[src/rtl/alu_op_decoder.sv]
// RV32I decode stage feeding the ALU: registered decoded payload with valid/ready on both
// sides, optional 2-entry skid buffer, and a saturating count of illegal instruction words.
`ifndef ALU_ADD
`define ALU_ADD  4'd0
`define ALU_SUB  4'd1
`define ALU_SL   4'd2
`define ALU_SLT  4'd3
`define ALU_SLTU 4'd4
`define ALU_XOR  4'd5
`define ALU_SR   4'd6
`define ALU_OR   4'd7
`define ALU_AND  4'd8
`endif

module alu_op_decoder #(
    parameter int PC_WIDTH  = 32,
    parameter int SKID      = 1,
    parameter int CNT_WIDTH = 16
) (
    input  logic                 clk,
    input  logic                 rst,
    input  logic                 flush,
    input  logic                 in_valid,
    output logic                 in_ready,
    input  logic [31:0]          in_instr,
    input  logic [PC_WIDTH-1:0]  in_pc,
    output logic                 out_valid,
    input  logic                 out_ready,
    output logic [3:0]           alu_ctrl,
    output logic                 ext,
    output logic [1:0]           src1_sel,
    output logic                 src2_sel,
    output logic [31:0]          imm,
    output logic                 illegal,
    output logic [PC_WIDTH-1:0]  pc_out,
    output logic [CNT_WIDTH-1:0] illegal_cnt
);

    localparam bit USE_SKID = (SKID != 32'sd0);

    typedef struct packed {
        logic [3:0]  alu_ctrl;
        logic        ext;
        logic [1:0]  src1_sel;
        logic        src2_sel;
        logic [31:0] imm;
        logic        illegal;
    } dec_t;

    typedef struct packed {
        dec_t                d;
        logic [PC_WIDTH-1:0] pc;
    } pay_t;

    typedef enum logic [1:0] {EMPTY = 2'd0, ONE = 2'd1, TWO = 2'd2} state_t;

    function automatic dec_t decode_instr(input logic [31:0] i);
        dec_t       d;
        dec_t       bad;
        logic [6:0] f7;
        logic [2:0] f3;
        logic       f7_ok;
        logic [31:0] imm_i;
        d      = '0;
        bad    = '0;
        bad.illegal = 1'b1;
        f3     = i[14:12];
        f7     = i[31:25];
        f7_ok  = (f7 == 7'h00) || ((f7 == 7'h20) && ((f3 == 3'b000) || (f3 == 3'b101)));
        imm_i  = {{20{i[31]}}, i[31:20]};
        if (i[1:0] != 2'b11) begin
            d.illegal = 1'b1;
        end else begin
            case (i[6:0])
                7'b0110011: begin
                    d.illegal = !f7_ok;
                    case (f3)
                        3'b000:  d.alu_ctrl = f7[5] ? `ALU_SUB : `ALU_ADD;
                        3'b001:  d.alu_ctrl = `ALU_SL;
                        3'b010:  d.alu_ctrl = `ALU_SLT;
                        3'b011:  d.alu_ctrl = `ALU_SLTU;
                        3'b100:  d.alu_ctrl = `ALU_XOR;
                        3'b101:  begin d.alu_ctrl = `ALU_SR; d.ext = f7[5]; end
                        3'b110:  d.alu_ctrl = `ALU_OR;
                        default: d.alu_ctrl = `ALU_AND;
                    endcase
                end
                7'b0010011: begin
                    // Only the shift forms carry a funct7; other OP-IMM bits are immediate
                    d.src2_sel = 1'b1;
                    d.imm      = imm_i;
                    case (f3)
                        3'b000:  d.alu_ctrl = `ALU_ADD;
                        3'b001:  begin
                            d.alu_ctrl = `ALU_SL;
                            d.imm      = {27'd0, i[24:20]};
                            d.illegal  = (f7 != 7'h00);
                        end
                        3'b010:  d.alu_ctrl = `ALU_SLT;
                        3'b011:  d.alu_ctrl = `ALU_SLTU;
                        3'b100:  d.alu_ctrl = `ALU_XOR;
                        3'b101:  begin
                            d.alu_ctrl = `ALU_SR;
                            d.ext      = f7[5];
                            d.imm      = {27'd0, i[24:20]};
                            d.illegal  = !f7_ok;
                        end
                        3'b110:  d.alu_ctrl = `ALU_OR;
                        default: d.alu_ctrl = `ALU_AND;
                    endcase
                end
                7'b0110111: begin d.src1_sel = 2'd2; d.src2_sel = 1'b1; d.imm = {i[31:12], 12'd0}; end
                7'b0010111: begin d.src1_sel = 2'd1; d.src2_sel = 1'b1; d.imm = {i[31:12], 12'd0}; end
                7'b0000011, 7'b1100111: begin d.src2_sel = 1'b1; d.imm = imm_i; end
                7'b0100011: begin
                    d.src2_sel = 1'b1;
                    d.imm      = {{20{i[31]}}, i[31:25], i[11:7]};
                end
                7'b1100011: begin
                    d.imm = {{19{i[31]}}, i[31], i[7], i[30:25], i[11:8], 1'b0};
                    case (f3)
                        3'b000, 3'b001: d.alu_ctrl = `ALU_SUB;
                        3'b100, 3'b101: d.alu_ctrl = `ALU_SLT;
                        3'b110, 3'b111: d.alu_ctrl = `ALU_SLTU;
                        default:        d.illegal  = 1'b1;
                    endcase
                end
                7'b1101111: begin
                    d.src1_sel = 2'd1;
                    d.src2_sel = 1'b1;
                    d.imm      = {{11{i[31]}}, i[31], i[19:12], i[20], i[30:21], 1'b0};
                end
                default: d.illegal = 1'b1;
            endcase
        end
        return d.illegal ? bad : d;
    endfunction

    state_t               state_r;
    pay_t                 main_r;
    pay_t                 skid_r;
    pay_t                 pay_s;
    logic                 out_valid_r;
    logic                 in_ready_r;
    logic [CNT_WIDTH-1:0] cnt_r;
    logic                 acc_s;
    logic                 deq_s;

    // Decode the incoming word and form the handshake strobes
    always_comb begin
        pay_s.d  = decode_instr(in_instr);
        pay_s.pc = in_pc;
        in_ready = USE_SKID ? in_ready_r : (!out_valid_r || out_ready);
        acc_s    = in_valid && in_ready && !flush;
        deq_s    = out_valid_r && out_ready && !flush;
    end

    // Buffer occupancy, payload registers and the illegal-word counter
    always_ff @(posedge clk) begin
        if (rst) begin
            state_r     <= EMPTY;
            main_r      <= '0;
            skid_r      <= '0;
            out_valid_r <= 1'b0;
            in_ready_r  <= 1'b1;
            cnt_r       <= '0;
        end else if (flush) begin
            state_r     <= EMPTY;
            main_r      <= '0;
            skid_r      <= '0;
            out_valid_r <= 1'b0;
            in_ready_r  <= 1'b1;
        end else begin
            if (acc_s && pay_s.d.illegal && (cnt_r != {CNT_WIDTH{1'b1}})) begin
                cnt_r <= cnt_r + CNT_WIDTH'(1);
            end
            if (USE_SKID) begin
                case (state_r)
                    EMPTY: begin
                        if (acc_s) begin
                            main_r      <= pay_s;
                            out_valid_r <= 1'b1;
                            state_r     <= ONE;
                        end
                    end
                    ONE: begin
                        if (acc_s && !deq_s) begin
                            skid_r     <= pay_s;
                            state_r    <= TWO;
                            in_ready_r <= 1'b0;
                        end else if (deq_s && !acc_s) begin
                            out_valid_r <= 1'b0;
                            state_r     <= EMPTY;
                        end else if (acc_s && deq_s) begin
                            main_r <= pay_s;
                        end
                    end
                    TWO: begin
                        // Older entry leaves; the skid entry becomes the head
                        if (deq_s) begin
                            main_r     <= skid_r;
                            state_r    <= ONE;
                            in_ready_r <= 1'b1;
                        end
                    end
                    default: begin
                        state_r     <= EMPTY;
                        out_valid_r <= 1'b0;
                        in_ready_r  <= 1'b1;
                    end
                endcase
            end else begin
                if (acc_s) begin
                    main_r      <= pay_s;
                    out_valid_r <= 1'b1;
                end else if (deq_s) begin
                    out_valid_r <= 1'b0;
                end
            end
        end
    end

    assign out_valid   = out_valid_r;
    assign alu_ctrl    = main_r.d.alu_ctrl;
    assign ext         = main_r.d.ext;
    assign src1_sel    = main_r.d.src1_sel;
    assign src2_sel    = main_r.d.src2_sel;
    assign imm         = main_r.d.imm;
    assign illegal     = main_r.d.illegal;
    assign pc_out      = main_r.pc;
    assign illegal_cnt = cnt_r;

endmodule

[config.mk]
export PLATFORM = ihp-sg13g2
export DESIGN_NAME = alu_op_decoder
export DESIGN_NICKNAME = d
export VERILOG_FILES = /design/src/rtl/alu_op_decoder.sv
export SDC_FILE = /design/constraint.sdc
export NUM_CORES = 1
export LEC_CHECK = 0
export ABC_CLOCK_PERIOD_IN_PS = 1320
export BUFFER_PORTS_ARGS = -buffer_cell sg13g2_buf_1
export CAP_MARGIN = 20
export CELL_PAD_IN_SITES_DETAIL_PLACEMENT = 2
export CELL_PAD_IN_SITES_GLOBAL_PLACEMENT = 2
export CORE_MARGIN = 30
export CORE_UTILIZATION = 38
export CTS_BUF_LIST = sg13g2_buf_2
export CTS_CLUSTER_SIZE = 6
export DETAILED_ROUTE_END_ITERATION = 16
export GPL_TIMING_DRIVEN = 1
export PLACE_DENSITY = 0.81
export SETUP_SLACK_MARGIN = 0.4
export SLEW_MARGIN = 10
export SYNTH_ARGS = -nofsm -noshare
export SYNTH_HDL_FRONTEND = slang
export SYNTH_SLANG_ARGS = --single-unit
[constraint.sdc]
create_clock -name clk -period 1.32 [get_ports clk]
set_input_delay 0.066 -clock clk [delete_from_list [all_inputs] [get_ports clk]]
set_output_delay 0.066 -clock clk [all_outputs]
set_load 0.02 [all_outputs]
==> impl_metrics.tcl, run 1 <==
set metrics [dict create \
    outcome "stopped before the end" \
    haltStage "global routing" \
    error "[ERROR DPL-0033] detailed placement checks failed during check placement." \
    syn_area_per_cell_um2 16.2 \
    worst_path_end_type "register data pin" \
    synth_seq_area_share_pct 51.4 \
    die_w_um 264 \
    io_pins 160 \
    placed_area_mm2 0.0198 \
    worst_endpoint "imm[27]$_SDFFE_PP0P_/D" \
    antenna_found_initial 0 \
    gp_congestion 0.522 \
    yosysUniqueCellTypes 32 \
    ys_ff_latch 166 \
    die_y_um 264 \
    cts.sinks 166 \
    synth_cells 978 \
    root_buffer "buf_2" \
    start_util_pct 38.8 \
    cts_buffer_depth 3 \
    num_rows 53 \
    grt_start_max_net_pins 17 \
    yosys_most_used_dff "dfrbpq_1" \
    cts.htree.levels 5 \
    port_buffers 159 \
    dp_hpwl_um 36100 \
    yosysWarnings 1 \
    netlist_area_mm2 0.0158 \
    numCtsBuffers 49 \
]
metrics by stage:
| stage | hold WS (ns) | std cells | util, % | setup slack, ns | setup TNS, ns |
|---|---|---|---|---|---|
| global placement | 0.251 | 1418 | 48.5 | -0.100 | -2.21 |
| detailed placement | 0.260 | 1418 | 48.5 | -0.164 | -6.95 |
| CTS | 0.00711 | 1596 | 58.0 | 0.0137 | 0 |
| floorplan | 0.165 | 1143 | - | 0.122 | 0 |
logic make-up after synthesis:
group / count (synthesis) / synth area share (%)
AOI/OAI and AO/OA: 219 / 13.8
other: 1 / 0.0459
muxes: 47 / 5.39
xor gates and xnor gates: 1 / 0.0917
and+or+nand+nor: 434 / 23.5
buffers and inverters: 110 / 5.80
DFF: 166 / 51.4
cell usage after synthesis (9+ instances only):
cell type,instances,area (um^2)
dfrbpq_1,166,8130
nand2_1,117,849
o21ai_1,108,980
nor2_1,102,740
a21oi_1,66,599
buf_1,60,435
nand3_1,58,526
nor3_1,55,499
mux2_1,47,853
a221oi_1,28,406
and2_1,28,254
buf_2,23,209
inv_1,16,87.1
nor2b_1,16,145
nand2b_1,14,127
nand3b_1,10,127
a21o_1,9,114
what timing repair did:
action / CTS
pin swaps: 86
setup endpoints to repair: 184
setup buffers: 63
gates resized for setup: 267
hold buffers: 57
endpoints found under the hold margin: 104
==> run 2: changes to the inputs <==
- CELL_PAD_IN_SITES_DETAIL_PLACEMENT: 2 -> unset
- CELL_PAD_IN_SITES_GLOBAL_PLACEMENT: 2 -> unset
- CORE_UTILIZATION: 38 -> 30
- CTS_BUF_LIST: sg13g2_buf_2 -> unset
- CTS_CLUSTER_SIZE: 6 -> unset
- PLACE_DENSITY: 0.81 -> unset
- PLACE_DENSITY_LB_ADDON: unset -> 0.15
- SETUP_SLACK_MARGIN: 0.4 -> unset
==> impl_metrics.tcl, run 2 <==
set metrics [dict create \
    outcome "finished, violations left" \
    violations "fanout limit, setup timing" \
    use_metal2_pct 14.8 \
    synth.top_cell.area_share_pct 51.4 \
    layout_common_cells "buf_1, tiehi, dfrbpq_1" \
    grt_util_metal4_pct 0 \
    dr_wl_metal3_um 19400 \
    slew_headroom_pct 87.5 \
    antenna_left 0 \
    port_buffers 159 \
    final_hold_viol_count 0 \
    largest_register_ffs 73 \
    period_needed_ns 1.32 \
    rsz0062_at_grt "true" \
    arrival_ns 1.57 \
    p_per_area_mw_per_mm2 581 \
    critPathMaxFanout 6 \
    max_stage_delay_ns 0.39 \
    grt_overflow 0 \
    yosysUniqueCellTypes 32 \
    yosys_most_used_dff "dfrbpq_1" \
    synth_area_leader_cell "dfrbpq_1" \
    skew_ns 0.0189 \
    ys_ff_latch 166 \
    routedWlPerCell_um 26.5 \
    grtUsagemetal3_pct 11.0 \
    cts.sinks 166 \
    grt_pass1_wl_um 62100 \
    synth.most_common_cell "dfrbpq_1" \
    grt_busiest_layer "Metal2" \
    cap_violations 0 \
    synth_seq_area_share_pct 51.4 \
    metal2_length_um 21200 \
    synth_cells 978 \
    final_common_cell "buf_1" \
    root_buffer "buf_8" \
    grt_start_max_net_pins 17 \
    n_tap_cell 0 \
    firstDrtPassIters 4 \
    drtIter0Drc 273 \
    startpoint_type "primary input" \
    period_share_pct 100 \
    netlist_area_mm2 0.0158 \
    syn_to_final_growth_pct 43.8 \
    dp.cells 1434 \
    vias_per_cell 5.32 \
    total_power_uw 13200 \
    placed_area_mm2 0.0196 \
    clk_latency_ns 0.38 \
    synthTopCellsByCount "dfrbpq_1, nand2_1, o21ai_1, nor2_1, a21oi_1" \
    die_y_um 290 \
    tritoncts "done" \
    yosysWarnings 1 \
    setup_viol 1 \
    largest-register "skid_r" \
    grt_pass1_vias 8874 \
    num_antenna_cells 0 \
    path_buf_inv 5 \
    clk_pin_slew_ns 0.03 \
    critical_path_required_ns 1.57 \
    stdcell_count 1543 \
    critical_path_class "in2reg" \
    cts.htree.levels 5 \
    layout_setup_ws_ns -0.00229 \
    end_kind "register" \
    start_util_pct 30.4 \
    numCtsBuffers 49 \
    wl_um 41000 \
    tightest_slew_ns 0.313 \
    path_cells "buf_1 > nand3b_1 > buf_2 > nor4_2 > buf_2 > buf_1 > a22oi_1 > dlygate4sd3_1 > nand2b_1 > a221oi_1" \
    synthTopCellsByArea "dfrbpq_1, o21ai_1, mux2_1" \
    drv_fanout 1 \
    hold_ws_ns 0.0483 \
    wl_metal4_um 297 \
    fmax_ghz 0.756 \
    die_w_um 290 \
    path_delay_family "buffers and inverters" \
    nNetsFinal 1608 \
    dp_hpwl_um 32600 \
    grt.total_usage_pct 6.37 \
    peakVddDrop_uv 17400 \
    drive_gt1_share_pct 15.2 \
    num_rows 60 \
    cts_buffer_depth 3 \
    cpMaxStageDelayCell "dlygate4sd3_1" \
    drc 0 \
    drv_slew 0 \
    io_pins 160 \
    final_area_mm2 0.0228 \
    leakage_uw 1.96 \
    post-place-ws_ns -0.133 \
    die_area_mm2 0.0839 \
    worstHoldPathType "in2reg" \
    core-area_mm2 0.0520 \
    syn_area_per_cell_um2 16.2 \
    gp_congestion 0.532 \
    antenna_found_initial 0 \
    via_count 8203 \
]
==> run 2: cell counts after synthesis <==
No cell type changed its count.
==> run 2: tightest hold or removal path: stages <==
cell	delay, ns
buf_1	0.06
buf_1	0.15
nand3_1	0.06
a21oi_1	0.05
==> run 2: metal layers <==
metal,vias up,share of wire [%]
Metal2,3681,52
Metal3,41,47
Metal4,0,0.73
Metal5,-,0
Metal1,4481,-
==> run 2: what timing repair did <==
item | in CTS | in global routing
gates cloned | 0 | 0
endpoints found under the setup margin | 110 | 119
hold buffers | 37 | 6
gates resized for setup | 8 | 112
setup buffers | 1 | 12
pin swaps | 3 | 46
hold endpoints to repair | 68 | 8
==> run 2: layout make-up <==
| cell class | count | area [um^2] |
|---|---|---|
| Sequential cell | 166 | 8130 |
| Fill cell | 3247 | 29300 |
| Timing Repair Buffer | 439 | 4700 |
| Tie cell | 166 | 1200 |
| Clock buffer | 49 | 1500 |
| Multi-Input combinational cell | 701 | 7100 |
| Inverter | 16 | 87.1 |
| Clock inverter | 6 | 32.7 |
==> run 2: per-stage QoR <==
| stage | TNS (ns) | utilization, % |
|---|---|---|
| 2_1_floorplan | 0 | - |
| 3_3_place_gp | -5.65 | 37.7 |
| 3_5_place_dp | -6.37 | 37.7 |
| 4_1_cts | -0.00950 | 41.9 |
| 5_1_grt | -4.00 | 43.8 |
| 6_report | -0.00229 | 43.8 |
==> run 2: path summary, 6_finish.rpt <==
| check | from | to | slack [ns] | cells past startpoint |
|---|---|---|---|---|
| worst max-delay path | in_instr[3] | imm[2] | -0.002 | 10 |
| worst min-delay path | in_instr[31] | imm[31] | 0.05 | 4 |
| worst max register to register | in_ready | imm[13] | 0.01 | 9 |
| worst min register to register | skid_r[57] | skid_r[57] | 0.29 | 2 |
==> run 2: logic make-up (layout without fill, tap and decap cells) <==
| family | count (synthesis) | count (layout) | synth area share [%] |
|---|---|---|---|
| XOR/XNOR | 1 | 1 | 0.0917 |
| buffers and inverters | 110 | 510 | 5.80 |
| AO/OA/AOI/OAI | 219 | 219 | 13.8 |
| AND/OR/NAND/NOR | 434 | 434 | 23.5 |
| flip-flops | 166 | 166 | 51.4 |
| other | 1 | 166 | 0.0459 |
| multiplexers | 47 | 47 | 5.39 |
==> run 2: where the power goes <==
part           total, uW  internal, uW  switching (uW)
clock               5330          3610            1720
combinational        949           426             522
sequential          6940          6910            27.8
total              13200         10900            2270
Power figures use the tool's default switching activity.
==> run 3: changes to the inputs <==
- ABC_CLOCK_PERIOD_IN_PS: 1320 -> 1350
- BUFFER_PORTS_ARGS: -buffer_cell sg13g2_buf_1 -> unset
- DONT_BUFFER_PORTS: unset -> 1
- SKIP_LAST_GASP: unset -> 1
- clock period: 1.32 -> 1.35 ns (I/O delays scaled with it)
==> impl_metrics.tcl, run 3 (synthesis results as in run 2) <==
set metrics [dict create \
    outcome "finished, violations left" \
    violations "fanout limit" \
    dr_wl_metal3_um 20100 \
    clkPwrFrac_pct 40.7 \
    numCtsBuffers 49 \
    arrival_ns 1.58 \
    period_needed_ns 1.32 \
    metal2_length_um 21400 \
    path_cells "buf_1 > nand2_1 > nor2_1 > buf_1 > nand4_1 > nor3_1 > mux2_1" \
    startpoint_type "register" \
    via_count 7771 \
    drive_gt1_share_pct 11.9 \
    syn_to_final_growth_pct 33.9 \
    setup_tns_ns 0 \
    core-area_mm2 0.0520 \
    port_buffers 0 \
    worstHoldPathType "in2reg" \
    tightest_slew_ns 0.298 \
    n_tap_cell 0 \
    firstDrtPassIters 4 \
    wl_metal4_um 380 \
    tritoncts "done" \
    gp_congestion 0.527 \
    p_int_uw 10700 \
    grt_pass1_wl_um 62200 \
    p_switching_uw 2180 \
    cts.htree.levels 5 \
    drv_slew 0 \
    max_stage_delay_ns 0.19 \
    die_w_um 290 \
    root_buffer "buf_8" \
    p_seq_share_pct 53.3 \
    fmax_ghz 0.758 \
    drv_fanout 1 \
    peakVddDrop_uv 8970 \
    grt_pass1_vias 8342 \
    total_power_uw 12800 \
    vias_per_cell 5.71 \
    dp_hpwl_um 31700 \
    slew_headroom_pct 88.1 \
    nNetsFinal 1425 \
    antenna_left 0 \
    setup_viol 0 \
    period_share_pct 97.7 \
    grt_start_max_net_pins 32 \
    power_frac_comb_pct 6.0 \
    die_y_um 290 \
    n_fill_cell 3291 \
    routedWlPerCell_um 30.8 \
    rsz0062_at_grt "true" \
    path_delay_family "simple AND/OR/NAND/NOR gates" \
    final_hold_viol_count 0 \
    critical_path_required_ns 1.61 \
    leakage_uw 2.04 \
    crit_path_frequent_cell "buf_1" \
    largest-register "skid_r" \
    cts_buffer_depth 3 \
    critical_path_class "reg2reg" \
    clk_latency_ns 0.38 \
    num_antenna_cells 0 \
    drtIter0Drc 333 \
    path_buf_inv 2 \
    end_kind "register" \
    layout_common_cells "tiehi, dfrbpq_1, buf_1" \
    wl_um 41900 \
    critPathMaxFanout 6 \
    final_common_cell "tiehi" \
    cap_violations 0 \
    die_area_mm2 0.0839 \
    io_pins 160 \
    p_per_area_mw_per_mm2 605 \
    drc 0 \
    grt_overflow 0 \
    cts.sinks 166 \
    grt.total_usage_pct 6.49 \
    largest_register_ffs 73 \
    swShare_pct 17.0 \
    cpMaxStageDelayCell "buf_1" \
    clk_pin_slew_ns 0.03 \
    antenna_found_initial 0 \
    num_rows 60 \
    start_util_pct 30.4 \
    skew_ns 0.0133 \
]
[run 3: metrics by stage]
stage	hold slack, ns	std cells	worst slack [ns]	cell area [um^2]	utilization [%]
2_1_floorplan	0.173	1143	0.0411	17000	-
3_3_place_gp	0.146	1219	-0.0405	17900	34.3
3_5_place_dp	0.148	1220	-0.0899	17900	34.3
4_1_cts	0.0108	1346	-0.00803	20500	39.4
5_1_grt	0.000261	1360	-0.0837	21200	40.7
6_report	0.0299	1360	0.0314	21200	40.7
[run 3: routing by layer]
layer   track usage, %  share of wire [%]  vias to the layer above
Metal1               -                  -                     4125
Metal2            14.7                 51                     3576
Metal3            11.5                 48                       68
Metal4          0.0454               0.91                        2
Metal5               0              0.031                        -
[run 3: timing repair]
| action | in CTS | in global routing |
|---|---|---|
| hold buffers | 65 | 1 |
| setup endpoints to repair | 80 | 143 |
| hold endpoints to repair | 134 | 1 |
| resized for setup | 3 | 84 |
| pin swaps | 1 | 36 |
| setup buffers | 6 | 10 |
[run 3: final cells by class]
type,count,area (um^2),share of cell area [%]
inverter,16,87.1,0.411
multi-input combinational,701,6910,32.6
clock inverter,6,32.7,0.154
sequential,166,8130,38.4
tie,166,1200,5.68
timing repair buffer,256,3320,15.7
clock buffer,49,1500,7.10
[run 3: power groups by stage]
stage | combinational [uW] | sequential (uW) | clock (uW)
after CTS | 676 | 6850 | 5350
final | 764 | 6840 | 5220
after global placement | 524 | 6910 | 0
after floorplan | 371 | 6880 | 0
after global routing | 847 | 6850 | 5570
after detailed placement | 524 | 6910 | 0
[run 3: worst paths after layout]
check	endpoint	cells past startpoint	start	slack [ns]
setup / recovery	illegal_cnt[11]	7	in_ready	0.03
hold / removal	skid_r[56]	3	in_instr[23]	0.03
setup reg to reg	illegal_cnt[11]	7	in_ready	0.03
hold reg to reg	skid_r[57]	2	skid_r[57]	0.29
[run 3: worst register-to-register path, stage delays in order, from the launching register on]
cell,delay (ns)
dfrbpq_1,0.18
buf_1,0.19
nand2_1,0.10
nor2_1,0.12
buf_1,0.16
nand4_1,0.13
nor3_1,0.14
mux2_1,0.19
